### src/rtl/dma_write_arbiter_pkg.sv
// Shared types and limits for the DMA write arbiter slice.
// Holds the arbiter FSM state encoding and the supported upper bound on upstream ports.
package circular_dma_pkg;

  localparam int C_MAX_PORTS = 8;

  typedef enum logic [1:0] {
    ST_IDLE = 2'd0,
    ST_ADDR = 2'd1,
    ST_DATA = 2'd2,
    ST_RESP = 2'd3
  } state_t;

endpackage

### src/rtl/dma_write_arbiter_rr_select.sv
// Combinational round-robin winner search: first requester at or above the
// pointer, wrapping from the top port back to port 0.
module rr_select #(
  parameter  int C_NUM_PORTS = 4,
  localparam int C_IDX_W     = $clog2(C_NUM_PORTS)
) (
  input  logic [C_NUM_PORTS-1:0] i_req,
  input  logic [C_IDX_W-1:0]     i_ptr,
  output logic                   o_valid,
  output logic [C_IDX_W-1:0]     o_index
);

  logic [C_IDX_W-1:0] w_cand;

  // Walk offsets from farthest to nearest so the closest requester is the last one kept.
  always_comb begin
    o_valid = 1'b0;
    o_index = '0;
    w_cand  = '0;
    for (int k = C_NUM_PORTS - 1; k >= 0; k--) begin
      w_cand = C_IDX_W'((int'(i_ptr) + k) % C_NUM_PORTS);
      if (i_req[w_cand]) begin
        o_valid = 1'b1;
        o_index = w_cand;
      end
    end
  end

endmodule

### src/rtl/dma_write_arbiter.sv
// Round-robin arbiter merging several upstream AXI write ports onto one
// downstream port, one whole transaction (AW, W burst, B) at a time.
module dma_write_arbiter
  import circular_dma_pkg::*;
#(
  parameter  int C_NUM_PORTS  = 4,
  parameter  int C_ADDR_WIDTH = 32,
  parameter  int C_AXI_WIDTH  = 64,
  localparam int C_IDX_W      = $clog2(C_NUM_PORTS)
) (
  input  logic                    clk,
  input  logic                    rst_n,
  input  logic [C_ADDR_WIDTH-1:0] s_axi_awaddr [C_NUM_PORTS],
  input  logic [7:0]              s_axi_awlen  [C_NUM_PORTS],
  input  logic [C_NUM_PORTS-1:0]  s_axi_awvalid,
  output logic [C_NUM_PORTS-1:0]  s_axi_awready,
  input  logic [C_AXI_WIDTH-1:0]  s_axi_wdata  [C_NUM_PORTS],
  input  logic [C_NUM_PORTS-1:0]  s_axi_wlast,
  input  logic [C_NUM_PORTS-1:0]  s_axi_wvalid,
  output logic [C_NUM_PORTS-1:0]  s_axi_wready,
  output logic [1:0]              s_axi_bresp  [C_NUM_PORTS],
  output logic [C_NUM_PORTS-1:0]  s_axi_bvalid,
  input  logic [C_NUM_PORTS-1:0]  s_axi_bready,
  output logic [C_ADDR_WIDTH-1:0] m_axi_awaddr,
  output logic [7:0]              m_axi_awlen,
  output logic                    m_axi_awvalid,
  input  logic                    m_axi_awready,
  output logic [C_AXI_WIDTH-1:0]  m_axi_wdata,
  output logic                    m_axi_wlast,
  output logic                    m_axi_wvalid,
  input  logic                    m_axi_wready,
  input  logic [1:0]              m_axi_bresp,
  input  logic                    m_axi_bvalid,
  output logic                    m_axi_bready,
  output logic                    grant_valid,
  output logic [C_IDX_W-1:0]      grant_id,
  output logic [C_NUM_PORTS-1:0]  wlast_error,
  input  logic [C_NUM_PORTS-1:0]  clear_error
);

  state_t                 r_state;
  logic [C_IDX_W-1:0]     r_rr_ptr;
  logic [C_IDX_W-1:0]     r_grant_id;
  logic                   r_grant_valid;
  logic [C_NUM_PORTS-1:0] r_wlast_error;
  logic [7:0]             r_beat_cnt;
  logic [7:0]             r_awlen;

  logic                   w_sel_valid;
  logic [C_IDX_W-1:0]     w_sel_idx;
  logic                   w_aw_hs;
  logic                   w_w_hs;
  logic                   w_b_hs;
  logic [C_NUM_PORTS-1:0] w_err_set;

  rr_select #(
    .C_NUM_PORTS(C_NUM_PORTS)
  ) u_rr_select (
    .i_req  (s_axi_awvalid),
    .i_ptr  (r_rr_ptr),
    .o_valid(w_sel_valid),
    .o_index(w_sel_idx)
  );

  // Downstream mirrors the owner; valids are gated by phase so stale data never leaks out.
  always_comb begin
    m_axi_awaddr  = s_axi_awaddr[r_grant_id];
    m_axi_awlen   = s_axi_awlen[r_grant_id];
    m_axi_awvalid = (r_state == ST_ADDR) && s_axi_awvalid[r_grant_id];
    m_axi_wdata   = s_axi_wdata[r_grant_id];
    m_axi_wvalid  = (r_state == ST_DATA) && s_axi_wvalid[r_grant_id];
    m_axi_wlast   = (r_state == ST_DATA) && (r_beat_cnt == r_awlen);
    m_axi_bready  = (r_state == ST_RESP) && s_axi_bready[r_grant_id];
    s_axi_awready = '0;
    s_axi_wready  = '0;
    s_axi_bvalid  = '0;
    for (int p = 0; p < C_NUM_PORTS; p++) begin
      s_axi_bresp[p] = 2'b00;
    end
    case (r_state)
      ST_ADDR: s_axi_awready[r_grant_id] = m_axi_awready;
      ST_DATA: s_axi_wready[r_grant_id]  = m_axi_wready;
      ST_RESP: begin
        s_axi_bvalid[r_grant_id] = m_axi_bvalid;
        s_axi_bresp[r_grant_id]  = m_axi_bresp;
      end
      default: ;
    endcase
  end

  assign w_aw_hs = m_axi_awvalid && m_axi_awready;
  assign w_w_hs  = m_axi_wvalid && m_axi_wready;
  assign w_b_hs  = m_axi_bvalid && m_axi_bready;

  // The source's own wlast is only audited; the downstream wlast comes from our beat count.
  always_comb begin
    w_err_set = '0;
    if (w_w_hs && (s_axi_wlast[r_grant_id] != m_axi_wlast)) begin
      w_err_set[r_grant_id] = 1'b1;
    end
  end

  always_ff @(posedge clk) begin
    if (!rst_n) begin
      r_state       <= ST_IDLE;
      r_rr_ptr      <= '0;
      r_grant_id    <= '0;
      r_grant_valid <= 1'b0;
      r_wlast_error <= '0;
      r_beat_cnt    <= '0;
      r_awlen       <= '0;
    end else begin
      r_wlast_error <= (r_wlast_error & ~clear_error) | w_err_set;
      case (r_state)
        ST_IDLE: begin
          if (w_sel_valid) begin
            r_grant_id    <= w_sel_idx;
            r_grant_valid <= 1'b1;
            r_state       <= ST_ADDR;
          end
        end
        ST_ADDR: begin
          if (w_aw_hs) begin
            r_awlen    <= s_axi_awlen[r_grant_id];
            r_beat_cnt <= '0;
            r_state    <= ST_DATA;
          end
        end
        ST_DATA: begin
          if (w_w_hs) begin
            r_beat_cnt <= r_beat_cnt + 8'd1;
            if (m_axi_wlast) begin
              r_state <= ST_RESP;
            end
          end
        end
        ST_RESP: begin
          if (w_b_hs) begin
            r_state       <= ST_IDLE;
            r_grant_valid <= 1'b0;
            r_rr_ptr      <= (r_grant_id == C_IDX_W'(C_NUM_PORTS - 1)) ? '0 : r_grant_id + 1'b1;
          end
        end
        default: r_state <= ST_IDLE;
      endcase
    end
  end

  assign grant_valid = r_grant_valid;
  assign grant_id    = r_grant_id;
  assign wlast_error = r_wlast_error;

endmodule

### config.mk
export PLATFORM = asap7
export DESIGN_NAME = dma_write_arbiter
export DESIGN_NICKNAME = d
export VERILOG_FILES = /design/src/rtl/dma_write_arbiter_pkg.sv /design/src/rtl/dma_write_arbiter_rr_select.sv /design/src/rtl/dma_write_arbiter.sv
export SDC_FILE = /design/constraint.sdc
export NUM_CORES = 1
export LEC_CHECK = 0
export BUFFER_PORTS_ARGS = -buffer_cell BUFx2_ASAP7_75t_R
export CAP_MARGIN = 0
export CORE_AREA = 1.2 1.2 18.4 18.6
export CORNER = BC
export CTS_BUF_LIST = BUFx8_ASAP7_75t_R
export DETAILED_ROUTE_END_ITERATION = 16
export DIE_AREA = 0 0 19.6 19.8
export MAX_ROUTING_LAYER = M5
export PLACE_DENSITY = 0.74
export SLEW_MARGIN = 20
export SYNTH_ARGS = -nofsm -noshare
export SYNTH_HDL_FRONTEND = slang
export SYNTH_SLANG_ARGS = --single-unit
### constraint.sdc
# times in ps, capacitances in fF
create_clock -name clk -period 470 [get_ports clk]
set_input_delay 23.5 -clock clk [delete_from_list [all_inputs] [get_ports clk]]
set_output_delay 23.5 -clock clk [all_outputs]
set_load 0.5 [all_outputs]
### asap7_excerpts/config.mk
# Some lines of asap7/config.mk
# A value set with ?= is a default, which the design's own settings replace.
export DONT_USE_CELLS          = *x1p*_ASAP7* *xp*_ASAP7*
export DONT_USE_CELLS          += SDF* ICG*
export IO_PLACER_H             ?= M4
export IO_PLACER_V             ?= M5
export MIN_ROUTING_LAYER       ?= M2
export MIN_CLK_ROUTING_LAYER   ?= M4
export MAX_ROUTING_LAYER       ?= M7
### asap7_excerpts/tech.lef
# Some lines of asap7/lef/asap7_tech_1x_201209.lef
LAYER M1
  TYPE ROUTING ;
  DIRECTION VERTICAL ;
  PITCH 0.036 ;
  WIDTH 0.018 ;
END M1
LAYER M2
  TYPE ROUTING ;
  DIRECTION HORIZONTAL ;
  WIDTH 0.018 ;
  PITCH 0.045 0.036 ;
END M2
LAYER M3
  TYPE ROUTING ;
  DIRECTION VERTICAL ;
  PITCH 0.036 ;
  WIDTH 0.018 ;
END M3
LAYER M4
  TYPE ROUTING ;
  DIRECTION HORIZONTAL ;
  PITCH 0.048 ;
  WIDTH 0.024 ;
END M4
LAYER M5
  TYPE ROUTING ;
  DIRECTION VERTICAL ;
  PITCH 0.048 ;
  WIDTH 0.024 ;
END M5
LAYER M6
  TYPE ROUTING ;
  DIRECTION HORIZONTAL ;
  PITCH 0.064 ;
  WIDTH 0.032 ;
END M6
LAYER M7
  TYPE ROUTING ;
  DIRECTION VERTICAL ;
  PITCH 0.064 ;
  WIDTH 0.032 ;
  TYPE ROUTING ;
  DIRECTION VERTICAL ;
END M7
# Some lines of asap7/lef/asap7sc7p5t_28_R_1x_220121a.lef
SITE asap7sc7p5t
  CLASS CORE ;
  SIZE 0.054 BY 0.270 ;
END asap7sc7p5t
### asap7_excerpts/setRC.tcl
# Some lines of asap7/setRC.tcl
# Resistance in kohm and capacitance in fF, per um of wire. Final timing uses extracted values instead.
set_layer_rc -layer M2 -resistance 4.62311E-02 -capacitance 1.84542E-01
set_layer_rc -layer M3 -resistance 3.63251E-02 -capacitance 1.53955E-01
set_layer_rc -layer M4 -resistance 2.03083E-02 -capacitance 1.89434E-01
set_layer_rc -layer M5 -resistance 1.93005E-02 -capacitance 1.71593E-01
set_layer_rc -layer M6 -resistance 1.18619E-02 -capacitance 1.76146E-01
set_layer_rc -layer M7 -resistance 1.25311E-02 -capacitance 1.47030E-01
set_wire_rc -signal -resistance 3.23151E-02 -capacitance 1.73323E-01
set_wire_rc -clock -resistance 5.13971E-02 -capacitance 1.44549E-01
### asap7_excerpts/cells.lib
/* Excerpt of the cell library that the flow read, with its values unchanged. Cells: for some kinds
   of gate, the type with the most total area after synthesis of run 1. It also covers part of the
   worst setup path after layout of run 1. Delay tables are given for some arcs of that path, cut to
   the rows and columns near its slews and loads. Where several tables fit an arc's edges, the
   slowest sets its delay; tables that set no delay on this path are left out. Units and nominal
   conditions, the same in each file, are given once. Other cells, attributes and tables are
   omitted. */
/* asap7/lib/NLDM/asap7sc7p5t_AO_RVT_FF_nldm_211120.lib.gz */
library (asap7sc7p5t_AO_RVT_FF_nldm_211120) {
  delay_model : table_lookup;
  capacitive_load_unit (1,ff);
  leakage_power_unit : "1pW";
  time_unit : "1ps";
  voltage_unit : "1V";
  input_threshold_pct_fall : 50;
  input_threshold_pct_rise : 50;
  nom_temperature : 0;
  nom_voltage : 0.77;
  output_threshold_pct_fall : 50;
  output_threshold_pct_rise : 50;
  slew_lower_threshold_pct_fall : 10;
  slew_lower_threshold_pct_rise : 10;
  slew_upper_threshold_pct_fall : 90;
  slew_upper_threshold_pct_rise : 90;
  operating_conditions (PVT_0P77V_0C) {
    process : 1;
    temperature : 0;
    voltage : 0.77;
  }
  lu_table_template (delay_template_7x7_x1) {
    variable_1 : input_net_transition;
    variable_2 : total_output_net_capacitance;
  }
  cell (AO21x1_ASAP7_75t_R) {
    area : 0.08748;
    leakage_power () {
      value : 82.0151;
    }
    pin (Y) {
      direction : output;
      function : "(A1 * A2) + (B)";
      timing () {
        related_pin : "B";
        timing_sense : positive_unate;
        timing_type : combinational;
        when : "(!A1 * A2)";
        cell_fall (delay_template_7x7_x1) {
          index_1 ("5, 10");
          index_2 ("0.72, 1.44, 2.88");
          values ( \
            "14.9859, 17.1689, 20.9613", \
            "16.1007, 18.2854, 22.0666" \
          );
        }
      }
    }
    pin (A1) {
      direction : input;
      capacitance : 0.620008;
      rise_capacitance : 0.620008;
      fall_capacitance : 0.611597;
    }
    pin (A2) {
      direction : input;
      capacitance : 0.634173;
      rise_capacitance : 0.634173;
      fall_capacitance : 0.634001;
    }
    pin (B) {
      direction : input;
      capacitance : 0.634463;
      rise_capacitance : 0.626818;
      fall_capacitance : 0.634463;
    }
  }
}
/* asap7/lib/NLDM/asap7sc7p5t_INVBUF_RVT_FF_nldm_220122.lib.gz */
library (asap7sc7p5t_INVBUF_RVT_FF_nldm_211120) {
  lu_table_template (delay_template_7x7_x1) {
    variable_1 : input_net_transition;
    variable_2 : total_output_net_capacitance;
  }
  cell (BUFx16f_ASAP7_75t_R) {
    area : 0.32076;
    pin (Y) {
      direction : output;
      function : "A";
      timing () {
        related_pin : "A";
        timing_sense : positive_unate;
        timing_type : combinational;
        cell_fall (delay_template_7x7_x1) {
          index_1 ("20, 40, 80, 160");
          index_2 ("23.04, 46.08");
          values ( \
            "22.8944, 27.3679", \
            "28.1617, 32.7089", \
            "35.5343, 40.2297", \
            "45.7778, 50.755" \
          );
        }
      }
    }
    pin (A) {
      direction : input;
      capacitance : 2.5975;
      rise_capacitance : 2.59713;
      fall_capacitance : 2.5975;
    }
  }
  cell (BUFx2_ASAP7_75t_R) {
    area : 0.0729;
    pin (Y) {
      direction : output;
      function : "A";
      timing () {
        related_pin : "A";
        timing_sense : positive_unate;
        timing_type : combinational;
        cell_fall (delay_template_7x7_x1) {
          index_1 ("5, 10");
          index_2 ("1.44, 2.88, 5.76");
          values ( \
            "13.3951, 15.6055, 19.421", \
            "15.033, 17.2451, 21.0313" \
          );
        }
      }
    }
    pin (A) {
      direction : input;
      capacitance : 0.577042;
      rise_capacitance : 0.577042;
      fall_capacitance : 0.576706;
    }
  }
}
/* asap7/lib/NLDM/asap7sc7p5t_OA_RVT_FF_nldm_211120.lib.gz */
library (asap7sc7p5t_OA_RVT_FF_nldm_211120) {
  lu_table_template (delay_template_7x7_x1) {
    variable_1 : input_net_transition;
    variable_2 : total_output_net_capacitance;
  }
  cell (OA21x2_ASAP7_75t_R) {
    area : 0.10206;
    leakage_power () {
      value : 118.393;
    }
    pin (Y) {
      direction : output;
      function : "(A1 * B) + (A2 * B)";
      timing () {
        related_pin : "B";
        timing_sense : positive_unate;
        timing_type : combinational;
        when : "(A1 * A2)";
        cell_fall (delay_template_7x7_x1) {
          index_1 ("5, 10, 20");
          index_2 ("1.44, 2.88, 5.76");
          values ( \
            "12.4677, 14.5516, 18.2006", \
            "14.1352, 16.1933, 19.8461", \
            "17.1927, 19.2881, 22.9558" \
          );
        }
      }
    }
    pin (A1) {
      direction : input;
      capacitance : 0.618357;
      rise_capacitance : 0.61012;
      fall_capacitance : 0.618357;
    }
    pin (A2) {
      direction : input;
      capacitance : 0.64849;
      rise_capacitance : 0.64849;
      fall_capacitance : 0.648421;
    }
    pin (B) {
      direction : input;
      capacitance : 0.636321;
      rise_capacitance : 0.636321;
      fall_capacitance : 0.629252;
    }
  }
}
/* asap7/lib/NLDM/asap7sc7p5t_SIMPLE_RVT_FF_nldm_211120.lib.gz */
library (asap7sc7p5t_SIMPLE_RVT_FF_nldm_250407) {
  lu_table_template (delay_template_7x7) {
    variable_1 : input_net_transition;
    variable_2 : total_output_net_capacitance;
  }
  cell (AND2x2_ASAP7_75t_R) {
    area : 0.08748;
    cell_leakage_power : 91.3895;
    leakage_power () {
      value : 91.3895;
    }
    pin (Y) {
      direction : output;
      function : "(A * B)";
      timing () {
        related_pin : "A";
        timing_sense : positive_unate;
        timing_type : combinational;
        cell_fall (delay_template_7x7) {
          index_1 ("40, 80, 160, 320");
          index_2 ("1.44, 2.88");
          values ( \
            "25.0816, 27.4386", \
            "32.54, 35.0937", \
            "43.3031, 46.1448", \
            "59.4116, 62.6412" \
          );
        }
      }
    }
    pin (A) {
      direction : input;
      capacitance : 0.565527;
      rise_capacitance : 0.565527;
      fall_capacitance : 0.554236;
    }
    pin (B) {
      direction : input;
      capacitance : 0.577011;
      rise_capacitance : 0.576139;
      fall_capacitance : 0.577011;
    }
  }
  cell (OR2x2_ASAP7_75t_R) {
    area : 0.08748;
    cell_leakage_power : 106.799;
    leakage_power () {
      value : 106.799;
    }
    pin (Y) {
      direction : output;
      function : "(A) + (B)";
      timing () {
        related_pin : "B";
        timing_sense : positive_unate;
        timing_type : combinational;
        cell_fall (delay_template_7x7) {
          index_1 ("5, 10");
          index_2 ("1.44, 2.88, 5.76");
          values ( \
            "16.225, 18.6723, 22.7741", \
            "17.7157, 20.1673, 24.2669" \
          );
        }
      }
    }
    pin (A) {
      direction : input;
      capacitance : 0.574119;
      rise_capacitance : 0.561511;
      fall_capacitance : 0.574119;
    }
    pin (B) {
      direction : input;
      capacitance : 0.572042;
      rise_capacitance : 0.572042;
      fall_capacitance : 0.571471;
    }
  }
}
/* asap7/lib/NLDM/asap7sc7p5t_SEQ_RVT_FF_nldm_220123.lib */
library (asap7sc7p5t_SEQ_RVT_FF_nldm_220123) {
  lu_table_template (delay_template_7x7) {
    variable_1 : input_net_transition;
    variable_2 : total_output_net_capacitance;
  }
  cell (DFFHQNx3_ASAP7_75t_R) {
    area : 0.32076;
    pin (QN) {
      direction : output;
      function : "IQN";
      timing () {
        related_pin : "CLK";
        timing_sense : non_unate;
        timing_type : rising_edge;
        cell_fall (delay_template_7x7) {
          index_1 ("5, 10, 20");
          index_2 ("2.88, 5.76, 11.52, 23.04");
          values ( \
            "49.1891, 54.5272, 62.8761, 75.4784", \
            "50.7415, 56.0784, 64.429, 77.0307", \
            "53.4892, 58.8273, 67.1793, 79.7628" \
          );
        }
      }
    }
    pin (CLK) {
      direction : input;
      capacitance : 0.522174;
      rise_capacitance : 0.518012;
      fall_capacitance : 0.522174;
    }
    pin (D) {
      direction : input;
      capacitance : 0.621641;
      rise_capacitance : 0.621641;
      fall_capacitance : 0.619516;
    }
    ff (IQN,IQNN) {
      clocked_on : "CLK";
      next_state : "!D";
    }
  }
}
; Cells and area after synthesis of run 1, for the excerpt's cell types
[synth_cells_by_type]
columns = cell, count, area_um2
row1 = AND2x2, 222, 19.421
row2 = AO21x1, 215, 18.808
row3 = OA21x2, 116, 11.839
row4 = OR2x2, 106, 9.273
row5 = BUFx2, 79, 5.759
row6 = types not in the excerpt (23), 195, 23.809
row7 = all cells, 933, 88.909

; Slew, load and delay along the final worst setup path of run 1
; Extracted parasitics: loads include the wires, and delays are computed at the effective capacitance, not at the whole load.
[layout_path_start]
kind = register to output
launch_clk_at_ps = 35.8
[layout_path_arcs]
columns = cell, arc, edge_in_out, input_wire_delay_ps, input_transition_ps, fanout, load_fF, cell_delay_ps
row1 = DFFHQNx3, CLK->QN, rise->fall, 0.0, 15.1, 12, 11.50, 64.9
row2 = BUFx3, A->Y, fall->fall, 2.0, 39.4, 37, 28.78, 35.5
row3 = BUFx16f, A->Y, fall->fall, 15.0, 72.7, 64, 44.52, 31.2
row4 = AND2x2, A->Y, fall->fall, 32.4, 103.5, 1, 0.72, 34.4
row5 = AO21x1, B->Y, fall->fall, 0.1, 8.7, 1, 0.61, 15.5
row6 = OR2x2, B->Y, fall->fall, 0.0, 8.2, 1, 0.67, 15.9
row7 = OA21x2, B->Y, fall->fall, 0.0, 10.4, 1, 0.81, 13.3
row8 = BUFx2, A->Y, fall->fall, 0.1, 10.0, 1, 1.46, 15.0
[layout_path_end]
t_arrival_ps = 311.1
required_ps = 446.5
path_slack_ps = 135.4

==> metrics.yaml, run 1 <==
hold_class: "in -> reg"
critPathSlowestCell: "DFFHQNx3"
path_depth: 7
startpoint_type: "register"
fin_nets: 1882
cts_tree: "done"
avgRoutedWirePerCell_um: 2.37
worstMarginPinSlew_ps: 271
cp_data_required_time_ps: 447
critPathKind: "reg -> out"
clkTransAtPathRegs_ps: 15
h-tree-depth: 1
drive_gt1_frac: 0.744
cts_hold_buf: 0
grt_setup_unrepaired: "no"
cp_top_family: "buffers and inverters"
yosysMostFrequentCell: "AND2x2"
tns_ps: 0
fmaxAchievable_mhz: 2990
status: "complete, no violations"
finalCritPeriodShare: 0.712
ant_nets: 0
synthesis.area_um2: 88.9
postLayoutCoreUtil: 0.447
synth_top_cells_by_count: "AND2x2 (222), AO21x1 (215), OA21x2 (116)"
die_y_um: 19.8
postCtsSetupBuffers: 0
drv_cap: 0
clockBufferDepth: 2
io_pins: 578
arrival_ps: 311
critPathBufInv: 3
yosys_warnings: 1
yosys-top-cells-area: "AND2x2 (22%), AO21x1 (21%), OA21x2 (13%)"
cp_slowest_stage_delay_ps: 65
ff2ff_setup_slack_ps: 170
track_usage: 0.142
synth_seq_cells: 27
path_max_fanout: 64
start_util: 0.305
ys.flop_type: "DFFHQNx1"
maxSlewViolCount: 0
synthCells: 933
coreArea_um2: 291
slew_headroom: 0.154
hold_depth: 3
clock_latency_ps: 37
ys_seq_area_frac: 0.0886
dpl.hpwl_um: 3130
min-delay-start: "clear_error[0]"
io_buffers: 577
vdd_drop_max_v: 0.00365
synth_top_area_frac: 0.218
grt_pass1_wl_um: 5430
cts-root-buf: "BUFx8"
finalHoldViolations: 0
setup_viol: 0
cellPowerDensity_nw_per_um2: 10300
synth_fp_nets: 1376
die_x_um: 19.6
dr.pass1.iters: 4
die_area_um2: 388
grt_pass1_vias: 10353
area_growth_syn_to_layout_pct: 46.3
critical_path.reg2reg.startpoint: "grant_id[1]"
whs_endpoint: "wlast_error[0]"
wirelength_um: 3700
yosysTopAreaCell: "AND2x2"
r2r-end: "r_beat_cnt[5]"
grt_max_degree: 119
clock_sinks: 27
worstPathCellList: "BUFx3 -> BUFx16f -> AND2x2 -> AO21x1 -> OR2x2 -> OA21x2 -> BUFx2"
post-route-min-period_ps: 335
avgSynthCellArea_um2: 0.0953
crit_start: "grant_id[0]"
grt-ovfl-total: 0
power_leakage_nw: 93.1
hold_ws_ps: 6.10
cts_resized: 0
drc_errors: 0
n_antenna_cell: 0
skew_ps: 2.21
vias: 10505
gp_congestion: 0.674
rows: 63
synth.distinct_cells: 28
reg2regPathDepth: 6
cts_buffers: 3
setup.worst_path.end_class: "output pin"
viasPerCell: 6.72
async_reset_ff_frac: 0
drt-initial-drc-count: 240
-- cell usage in the layout, fill, tap and decap left out --
| cell | count |
|---|---|
| NAND2x1 | 26 |
| AOI21x1 | 6 |
| OR4x1 | 3 |
| XNOR2x2 | 9 |
| INVx1 | 32 |
| AOI221x1 | 1 |
| AND3x2 | 1 |
| DFFHQNx3 | 1 |
| AND4x1 | 9 |
| AO221x1 | 2 |
| AO21x1 | 215 |
| NOR2x1 | 4 |
| AND3x1 | 22 |
| OA221x2 | 1 |
| OA211x2 | 20 |
| AND2x2 | 222 |
| DFFHQNx1 | 25 |
| INVx2 | 1 |
| BUFx2 | 577 |
| BUFx16f | 1 |
| DFFHQNx2 | 1 |
| OAI21x1 | 5 |
| BUFx8 | 3 |
| OR2x2 | 106 |
| INVx6 | 1 |
| NAND2x2 | 1 |
| INVx4 | 1 |
| BUFx3 | 5 |
| OR5x1 | 4 |
| AO32x1 | 6 |
| BUFx6f | 3 |
| OR3x1 | 8 |
| OA21x2 | 116 |
-- cell families (layout without fill, tap and decap cells) --
| logic type | Yosys count | in the layout | share of synthesized area |
|---|---|---|---|
| AO/OA/AOI/OAI | 372 | 372 | 0.401 |
| XOR/XNOR | 9 | 9 | 0.0162 |
| flip-flops | 27 | 27 | 0.0886 |
| AND/OR/NAND/NOR | 406 | 406 | 0.404 |
| buffers and inverters | 119 | 624 | 0.0902 |
-- stage by stage --
| step | cells | area [um^2] | total power, mW | setup WS (ps) |
|---|---|---|---|---|
| CTS | 1563 | 130 | 1.33 | 153 |
| floorplan | 933 | 88.9 | 0.946 | 252 |
| detailed placement | 1559 | 129 | 1.27 | 165 |
| finish | 1564 | 130 | 1.34 | 135 |
| global placement | 1559 | 129 | 1.26 | 167 |
| global route | 1564 | 130 | 1.39 | 142 |
-- where the power goes --
group          switching (mW)  internal, mW  leakage, nW
Clock                  0.0314        0.0312        0.554
Combinational           0.448         0.696         88.0
Sequential             0.0203         0.109         4.55
-- flip-flops by register name, indices dropped and copies added (netlist names) --
| name | flops |
|---|---|
| r_beat_cnt | 8 |
| grant_id | 2 |
| r_rr_ptr | 2 |
| r_state | 2 |
| grant_valid | 1 |
| wlast_error | 4 |
| r_awlen | 8 |
-- worst reg2reg max path: cells and delay by family, from the launching register on --
family	cells	stage delay [ps]
buf+inv	1	31
compound gates	3	95
flops	1	47
simple gates	2	125
-- cell type report --
class / instances / area [um^2]
Tap cell: 126 / 3.67
Clock inverter: 1 / 0.117
Inverter: 34 / 1.55
Clock buffer: 3 / 0.525
Timing Repair Buffer: 586 / 43.3
Multi-Input combinational cell: 787 / 73.0
Sequential cell: 27 / 7.92
Fill cell: 1609 / 161
-- worst max path at each step --
| stage | end | slack [ps] |
|---|---|---|
| final | m_axi_wdata[26] | 135 |
| after CTS | m_axi_awaddr[2] | 153 |
| after global routing | m_axi_wdata[23] | 142 |
| after global placement | r_beat_cnt[3] | 167 |
| after detailed placement | r_beat_cnt[5] | 165 |
| after floorplan | m_axi_awaddr[10] | 252 |
-- routing by layer --
metal | wire length, um | GRT usage | up-vias | part of all wire
M5 | 488 | 0.0681 | 0 | 0.13
M7 | 0 | - | - | 0
M3 | 1430 | 0.192 | 971 | 0.39
M6 | 0 | - | 0 | 0
M4 | 653 | 0.0754 | 370 | 0.18
M1 | - | - | 4168 | -
M2 | 1130 | 0.207 | 4996 | 0.30
Power figures use the tool's default switching activity.
==> run 2: changes to the inputs <==
--- a/config.mk
+++ b/config.mk
@@ -7,11 +7,11 @@
 export LEC_CHECK = 0
 export BUFFER_PORTS_ARGS = -buffer_cell BUFx2_ASAP7_75t_R
 export CAP_MARGIN = 0
-export CORE_AREA = 1.2 1.2 18.4 18.6
+export CORE_AREA = 1.2 1.2 18.5 18.7
 export CORNER = BC
 export CTS_BUF_LIST = BUFx8_ASAP7_75t_R
 export DETAILED_ROUTE_END_ITERATION = 16
-export DIE_AREA = 0 0 19.6 19.8
+export DIE_AREA = 0 0 19.7 19.9
 export MAX_ROUTING_LAYER = M5
 export PLACE_DENSITY = 0.74
 export SLEW_MARGIN = 20
==> constraint.sdc (replaced) <==
# times in ps, capacitances in fF
create_clock -name clk -period 330 [get_ports clk]
set_input_delay 16.5 -clock clk [delete_from_list [all_inputs] [get_ports clk]]
set_output_delay 16.5 -clock clk [all_outputs]
set_load 0.5 [all_outputs]
==> metrics.yaml, run 2 (synthesized netlist as in run 1, its figures left out) <==
critPathKind: "reg -> out"
die_y_um: 19.9  # +0.51%
critical_path.reg2reg.startpoint: "grant_id[0]"
cts_tree: "done"
place_inst: 1573  # +0.90%
status: "complete, no violations"
finalHoldViolations: 0  # unchanged
vias: 10702  # +1.9%
comb_power_share: 0.852  # -0.004
finalCritPeriodShare: 0.972
slew_headroom: 0.354  # +0.200
dpl.hpwl_um: 3180  # +1.9%
hold_depth: 4  # +1
io_pins: 578  # unchanged
cp_data_required_time_ps: 314  # -133 ps
grt_setup_unrepaired: "no"
tns_ps: 0  # unchanged
clockBufferDepth: 2  # unchanged
cts-root-buf: "BUFx8"
drt-initial-drc-count: 201  # -16%
grt_max_degree: 73  # -39%
die_x_um: 19.7  # +0.51%
fin_ws_ps: 9.32  # -126 ps
vdd_drop_max_v: 0.00488  # +34%
h-tree-depth: 1  # unchanged
final_cell_mix: "BUFx2 (578), AND2x2 (222), AO21x1 (215)"
grt-ovfl-total: 0  # unchanged
clkTransAtPathRegs_ps: 18  # +3 ps
dr.pass1.iters: 4  # unchanged
setup.worst_path.end_class: "output pin"
avgRoutedWirePerCell_um: 2.37  # +0.16%
reg2regPathDepth: 6  # unchanged
maxSlewViolCount: 0  # unchanged
drv_cap: 0  # unchanged
drive_gt1_frac: 0.746  # +0.00212
min-delay-start: "clear_error[1]"
rows: 64  # +1.6%
wirelength_um: 3740  # +1.1%
power.share.switching: 0.375  # +0.00128
cellInternalPower_mw: 1.20  # +43%
grt_pass1_wl_um: 5400  # -0.50%
start_util: 0.299  # -0.00666
worstMarginPinSlew_ps: 207  # -64.1 ps
postCtsSetupBuffers: 0  # unchanged
die_area_um2: 392  # +1.0%
clock_sinks: 27  # unchanged
regArea_um2: 7.92  # unchanged
fmaxAchievable_mhz: 3120
pwr-share-clk: 0.047  # about the same
fillers: 1616  # +0.44%
cts_buffers: 3  # unchanged
gp_congestion: 0.732  # +8.5%
p_seq_frac: 0.101  # +0.004
power_leakage_nw: 94.2  # +1.2%
whs_endpoint: "wlast_error[1]"
m4_length_um: 639  # -2.1%
power.switching_mw: 0.718  # +44%
cellPowerDensity_nw_per_um2: 14600  # +42%
n_antenna_cell: 0  # unchanged
skew_ps: 2.18  # -0.0314 ps
fin_nets: 1894  # +0.64%
hold_ws_ps: 5.22  # -0.884 ps
coreArea_um2: 298  # +2.2%
viasPerCell: 6.78  # +0.97%
grt_pass1_vias: 10408  # +0.53%
ant_nets: 0  # unchanged
arrival_ps: 304  # -7 ps
io_buffers: 577  # unchanged
wl_m2_um: 1160  # +2.9%
startpoint_type: "register"
r2r-end: "r_awlen[3]"
final_cells: 1578  # +0.90%
place_ws_ps: 71.0  # -94.0 ps
post-route-min-period_ps: 321
clock_latency_ps: 37  # about the same
hold_class: "in -> reg"
drc_errors: 0  # unchanged
setup_viol: 0  # unchanged
path_max_fanout: 72  # +13%
ff2ff_setup_slack_ps: 74  # -96 ps
track_usage: 0.140  # -0.00173
area_growth_syn_to_layout_pct: 47.6
wl_m3_um: 1480  # +3.0%
multi_input_area_um2: 73.0  # unchanged
final_common_cell: "BUFx2"
==> run 2: timing repair <==
action                                  in CTS  in global routing
resized for setup                            0                  0
hold buffers                                 1                  0
endpoints found under the setup margin       0                  0
hold endpoints to repair                     1                  0
==> run 2: through the flow <==
step           power (mW)  utilization  instance area (um^2)
6_report             1.91        0.441                   131
5_1_grt              1.99        0.441                   131
4_1_cts              1.91        0.441                   131
3_5_place_dp         1.82        0.438                   130
3_3_place_gp         1.81        0.438                   130
2_1_floorplan        1.35            -                  88.9
==> run 2: worst max path at each step <==
stage                start              end  slack, ps  depth (start not counted)
2_1_floorplan  grant_id[0]       r_awlen[3]        119                          8
3_3_place_gp   grant_id[0]  m_axi_awaddr[4]         73                          6
3_5_place_dp   grant_id[0]       r_awlen[3]         71                          6
4_1_cts        grant_id[0]  m_axi_awaddr[4]         31                          6
5_1_grt        grant_id[0]  m_axi_awaddr[4]          6                          6
6_report       grant_id[0]  m_axi_awaddr[4]          9                          6
==> run 2: cell type report <==
type | count | share of cell area
Clock buffer | 3 | 0.00400
Clock inverter | 1 | 0.000889
Inverter | 34 | 0.0118
Multi-Input combinational cell | 787 | 0.557
Sequential cell | 27 | 0.0603
Tap cell | 128 | 0.0284
Timing Repair Buffer | 598 | 0.338
==> run 2: critical path: stages (launching register included) <==
cell      delay, ps
DFFHQNx3         86
BUFx6f           31
AND2x2           40
AO21x1           19
OR2x2            17
OA21x2           13
BUFx2            14
==> run 2: power groups by stage <==
stage               Clock [mW]  Sequential (mW)  Combinational [mW]
floorplan                    0            0.171                1.18
global placement             0            0.197                1.62
detailed placement           0            0.197                1.62
CTS                     0.0905            0.193                1.62
global route            0.0944            0.195                1.70
finish                  0.0898            0.193                1.63
==> run 2: metal layers <==
| metal | vias to the layer above | track usage | part of all wire |
|---|---|---|---|
| M3 | 1011 | 0.192 | 0.39 |
| M1 | 4192 | - | - |
| M7 | - | - | 0 |
| M4 | 350 | 0.0740 | 0.17 |
| M6 | 0 | - | 0 |
| M5 | 0 | 0.0635 | 0.12 |
| M2 | 5149 | 0.204 | 0.31 |
==> run 3: changes to the inputs <==
--- a/config.mk
+++ b/config.mk
@@ -14,6 +14,7 @@
 export DIE_AREA = 0 0 19.7 19.9
 export MAX_ROUTING_LAYER = M5
 export PLACE_DENSITY = 0.74
+export SETUP_SLACK_MARGIN = 10.0
 export SLEW_MARGIN = 20
 export SYNTH_ARGS = -nofsm -noshare
 export SYNTH_HDL_FRONTEND = slang
==> metrics.yaml, run 3 (synthesized netlist as in run 1, its figures left out) <==
placed_area_um2: 130  # unchanged
cp_slowest_stage_delay_ps: 74  # -13 ps
r2r-end: "r_awlen[3]"
io_pins: 578  # unchanged
drt-initial-drc-count: 205  # +2.0%
grt_pass1_wl_um: 5400  # unchanged
cp_data_required_time_ps: 314  # about the same
startpoint_type: "register"
gp_congestion: 0.732  # unchanged
place_inst: 1573  # unchanged
io_buffers: 577  # unchanged
dr.pass1.iters: 4  # unchanged
power.share.switching: 0.375  # +0.000413
cts_buffers: 3  # unchanged
arrival_ps: 292  # -12 ps
avgRoutedWirePerCell_um: 2.38  # +0.39%
cp_top_family: "buffers and inverters"
critPathKind: "reg -> out"
n_antenna_cell: 0  # unchanged
path_max_fanout: 46  # -36%
rows: 64  # unchanged
worstMarginPinSlew_ps: 202  # -4.34 ps
drc_errors: 0  # unchanged
drive_gt1_frac: 0.746  # about the same
h-tree-depth: 1  # unchanged
critPathBufInv: 3  # +1
dpl.hpwl_um: 3180  # unchanged
cellInternalPower_mw: 1.20  # about the same
clock_sinks: 27  # unchanged
cts_tree: "done"
setup_viol: 0  # unchanged
area_growth_syn_to_layout_pct: 47.7
p_seq_frac: 0.098  # -0.003
worstPathCellList: "INVx4 -> BUFx6f -> AO21x1 -> OR2x2 -> OA21x2 -> BUFx2"
finalPower_mw: 1.92  # +0.16%
design_area_um2: 131  # +0.11%
setup.worst_path.end_class: "output pin"
status: "complete, no violations"
cellPowerDensity_nw_per_um2: 14600  # about the same
clock_latency_ps: 37  # about the same
clkTransAtPathRegs_ps: 19  # about the same
grt_pass1_vias: 10408  # unchanged
finalHoldViolations: 0  # unchanged
finalCritPeriodShare: 0.935  # -0.0366
final_common_cell: "BUFx2"
min-delay-start: "clear_error[1]"
ant_nets: 0  # unchanged
cts-root-buf: "BUFx8"
pwr-share-clk: 0.047  # about the same
hold_class: "in -> reg"
power_leakage_nw: 94.5  # +0.27%
vdd_drop_max_v: 0.00489  # about the same
grt_max_degree: 73  # unchanged
grt-ovfl-total: 0  # unchanged
power.switching_mw: 0.720  # +0.27%
slew_headroom: 0.367  # +0.0136
fmaxAchievable_mhz: 3240  # +3.9%
clockBufferDepth: 2  # unchanged
grt_setup_unrepaired: "no"
tns_ps: 0  # unchanged
fillers: 1617  # +0.062%
die_area_um2: 392  # unchanged
comb_power_share: 0.855  # +0.003
post-route-min-period_ps: 309  # -12.1 ps
track_usage: 0.140  # unchanged
ff2ff_setup_slack_ps: 70  # -4 ps
critical_path.reg2reg.startpoint: "grant_id[0]"
start_util: 0.299  # unchanged
critPathSlowestCell: "DFFHQNx3"
maxSlewViolCount: 0  # unchanged
cts_resized: 0  # unchanged
final_cell_mix: "BUFx2 (578), AND2x2 (222), AO21x1 (215)"
final_cells: 1579  # +0.063%
hold_depth: 4  # unchanged
whs_endpoint: "wlast_error[1]"
hold_ws_ps: 4.68  # -0.532 ps
wirelength_um: 3760  # +0.45%
die_x_um: 19.7  # unchanged
skew_ps: 2.60  # +0.429 ps
fin_nets: 1895  # +0.053%
drv_cap: 0  # unchanged
die_y_um: 19.9  # unchanged
reg2regPathDepth: 6  # unchanged
coreArea_um2: 298  # unchanged
vias: 10691  # -0.10%
viasPerCell: 6.77  # -0.17%
## run 3: worst register-to-register path: cells and delay by family, from the launching register on
kind / cells / stage delay, ps
AOI/OAI and AO/OA: 3 / 52
buffers and inverters: 2 / 115
DFF: 1 / 76
and+or+nand+nor: 1 / 13
## run 3: per-stage QoR
stage          setup slack [ps]   util
3_3_place_gp               73.4  0.438
6_report                   21.4  0.441
2_1_floorplan               119      -
5_1_grt                    12.2  0.441
4_1_cts                    30.9  0.441
3_5_place_dp               71.0  0.438
## run 3: worst max-delay path by stage
stage / startpoint / to / slack (ps) / cells past startpoint
6_report: grant_id[0] / m_axi_wdata[4] / 21 / 6
2_1_floorplan: grant_id[0] / r_awlen[3] / 119 / 8
4_1_cts: grant_id[0] / m_axi_awaddr[4] / 31 / 6
3_5_place_dp: grant_id[0] / r_awlen[3] / 71 / 6
3_3_place_gp: grant_id[0] / m_axi_awaddr[4] / 73 / 6
5_1_grt: grant_id[0] / m_axi_wdata[4] / 12 / 6
## run 3: cell type report
class,instances,area (um^2),area share
timing repair buffer,599,44.5,0.339
inverter,34,1.55,0.0118
multi-input combinational,787,73.0,0.556
sequential,27,7.92,0.0603
tap,128,3.73,0.0284
clock buffer,3,0.525,0.00400
clock inverter,1,0.117,0.000888
## run 3: metal layers
metal / up-vias / wire (um) / global-route usage
M7: - / 0 / -
M6: 0 / 0 / -
M5: 0 / 465 / 0.0635
M4: 348 / 642 / 0.0740
M3: 1025 / 1490 / 0.192
M2: 5124 / 1160 / 0.204
M1: 4194 / - / -
## run 3: repair_timing
item / CTS / global route
endpoints found under the hold margin: 1 / 0
setup buffers: 0 / 1
endpoints found under the setup margin: 0 / 7
hold buffers: 1 / 0
## run 3: power groups by stage
stage | registers [mW] | logic, mW | clock network, mW
CTS | 0.193 | 1.62 | 0.0905
global route | 0.190 | 1.71 | 0.0944
finish | 0.188 | 1.64 | 0.0902
global placement | 0.197 | 1.62 | 0
floorplan | 0.171 | 1.18 | 0
detailed placement | 0.197 | 1.62 | 0
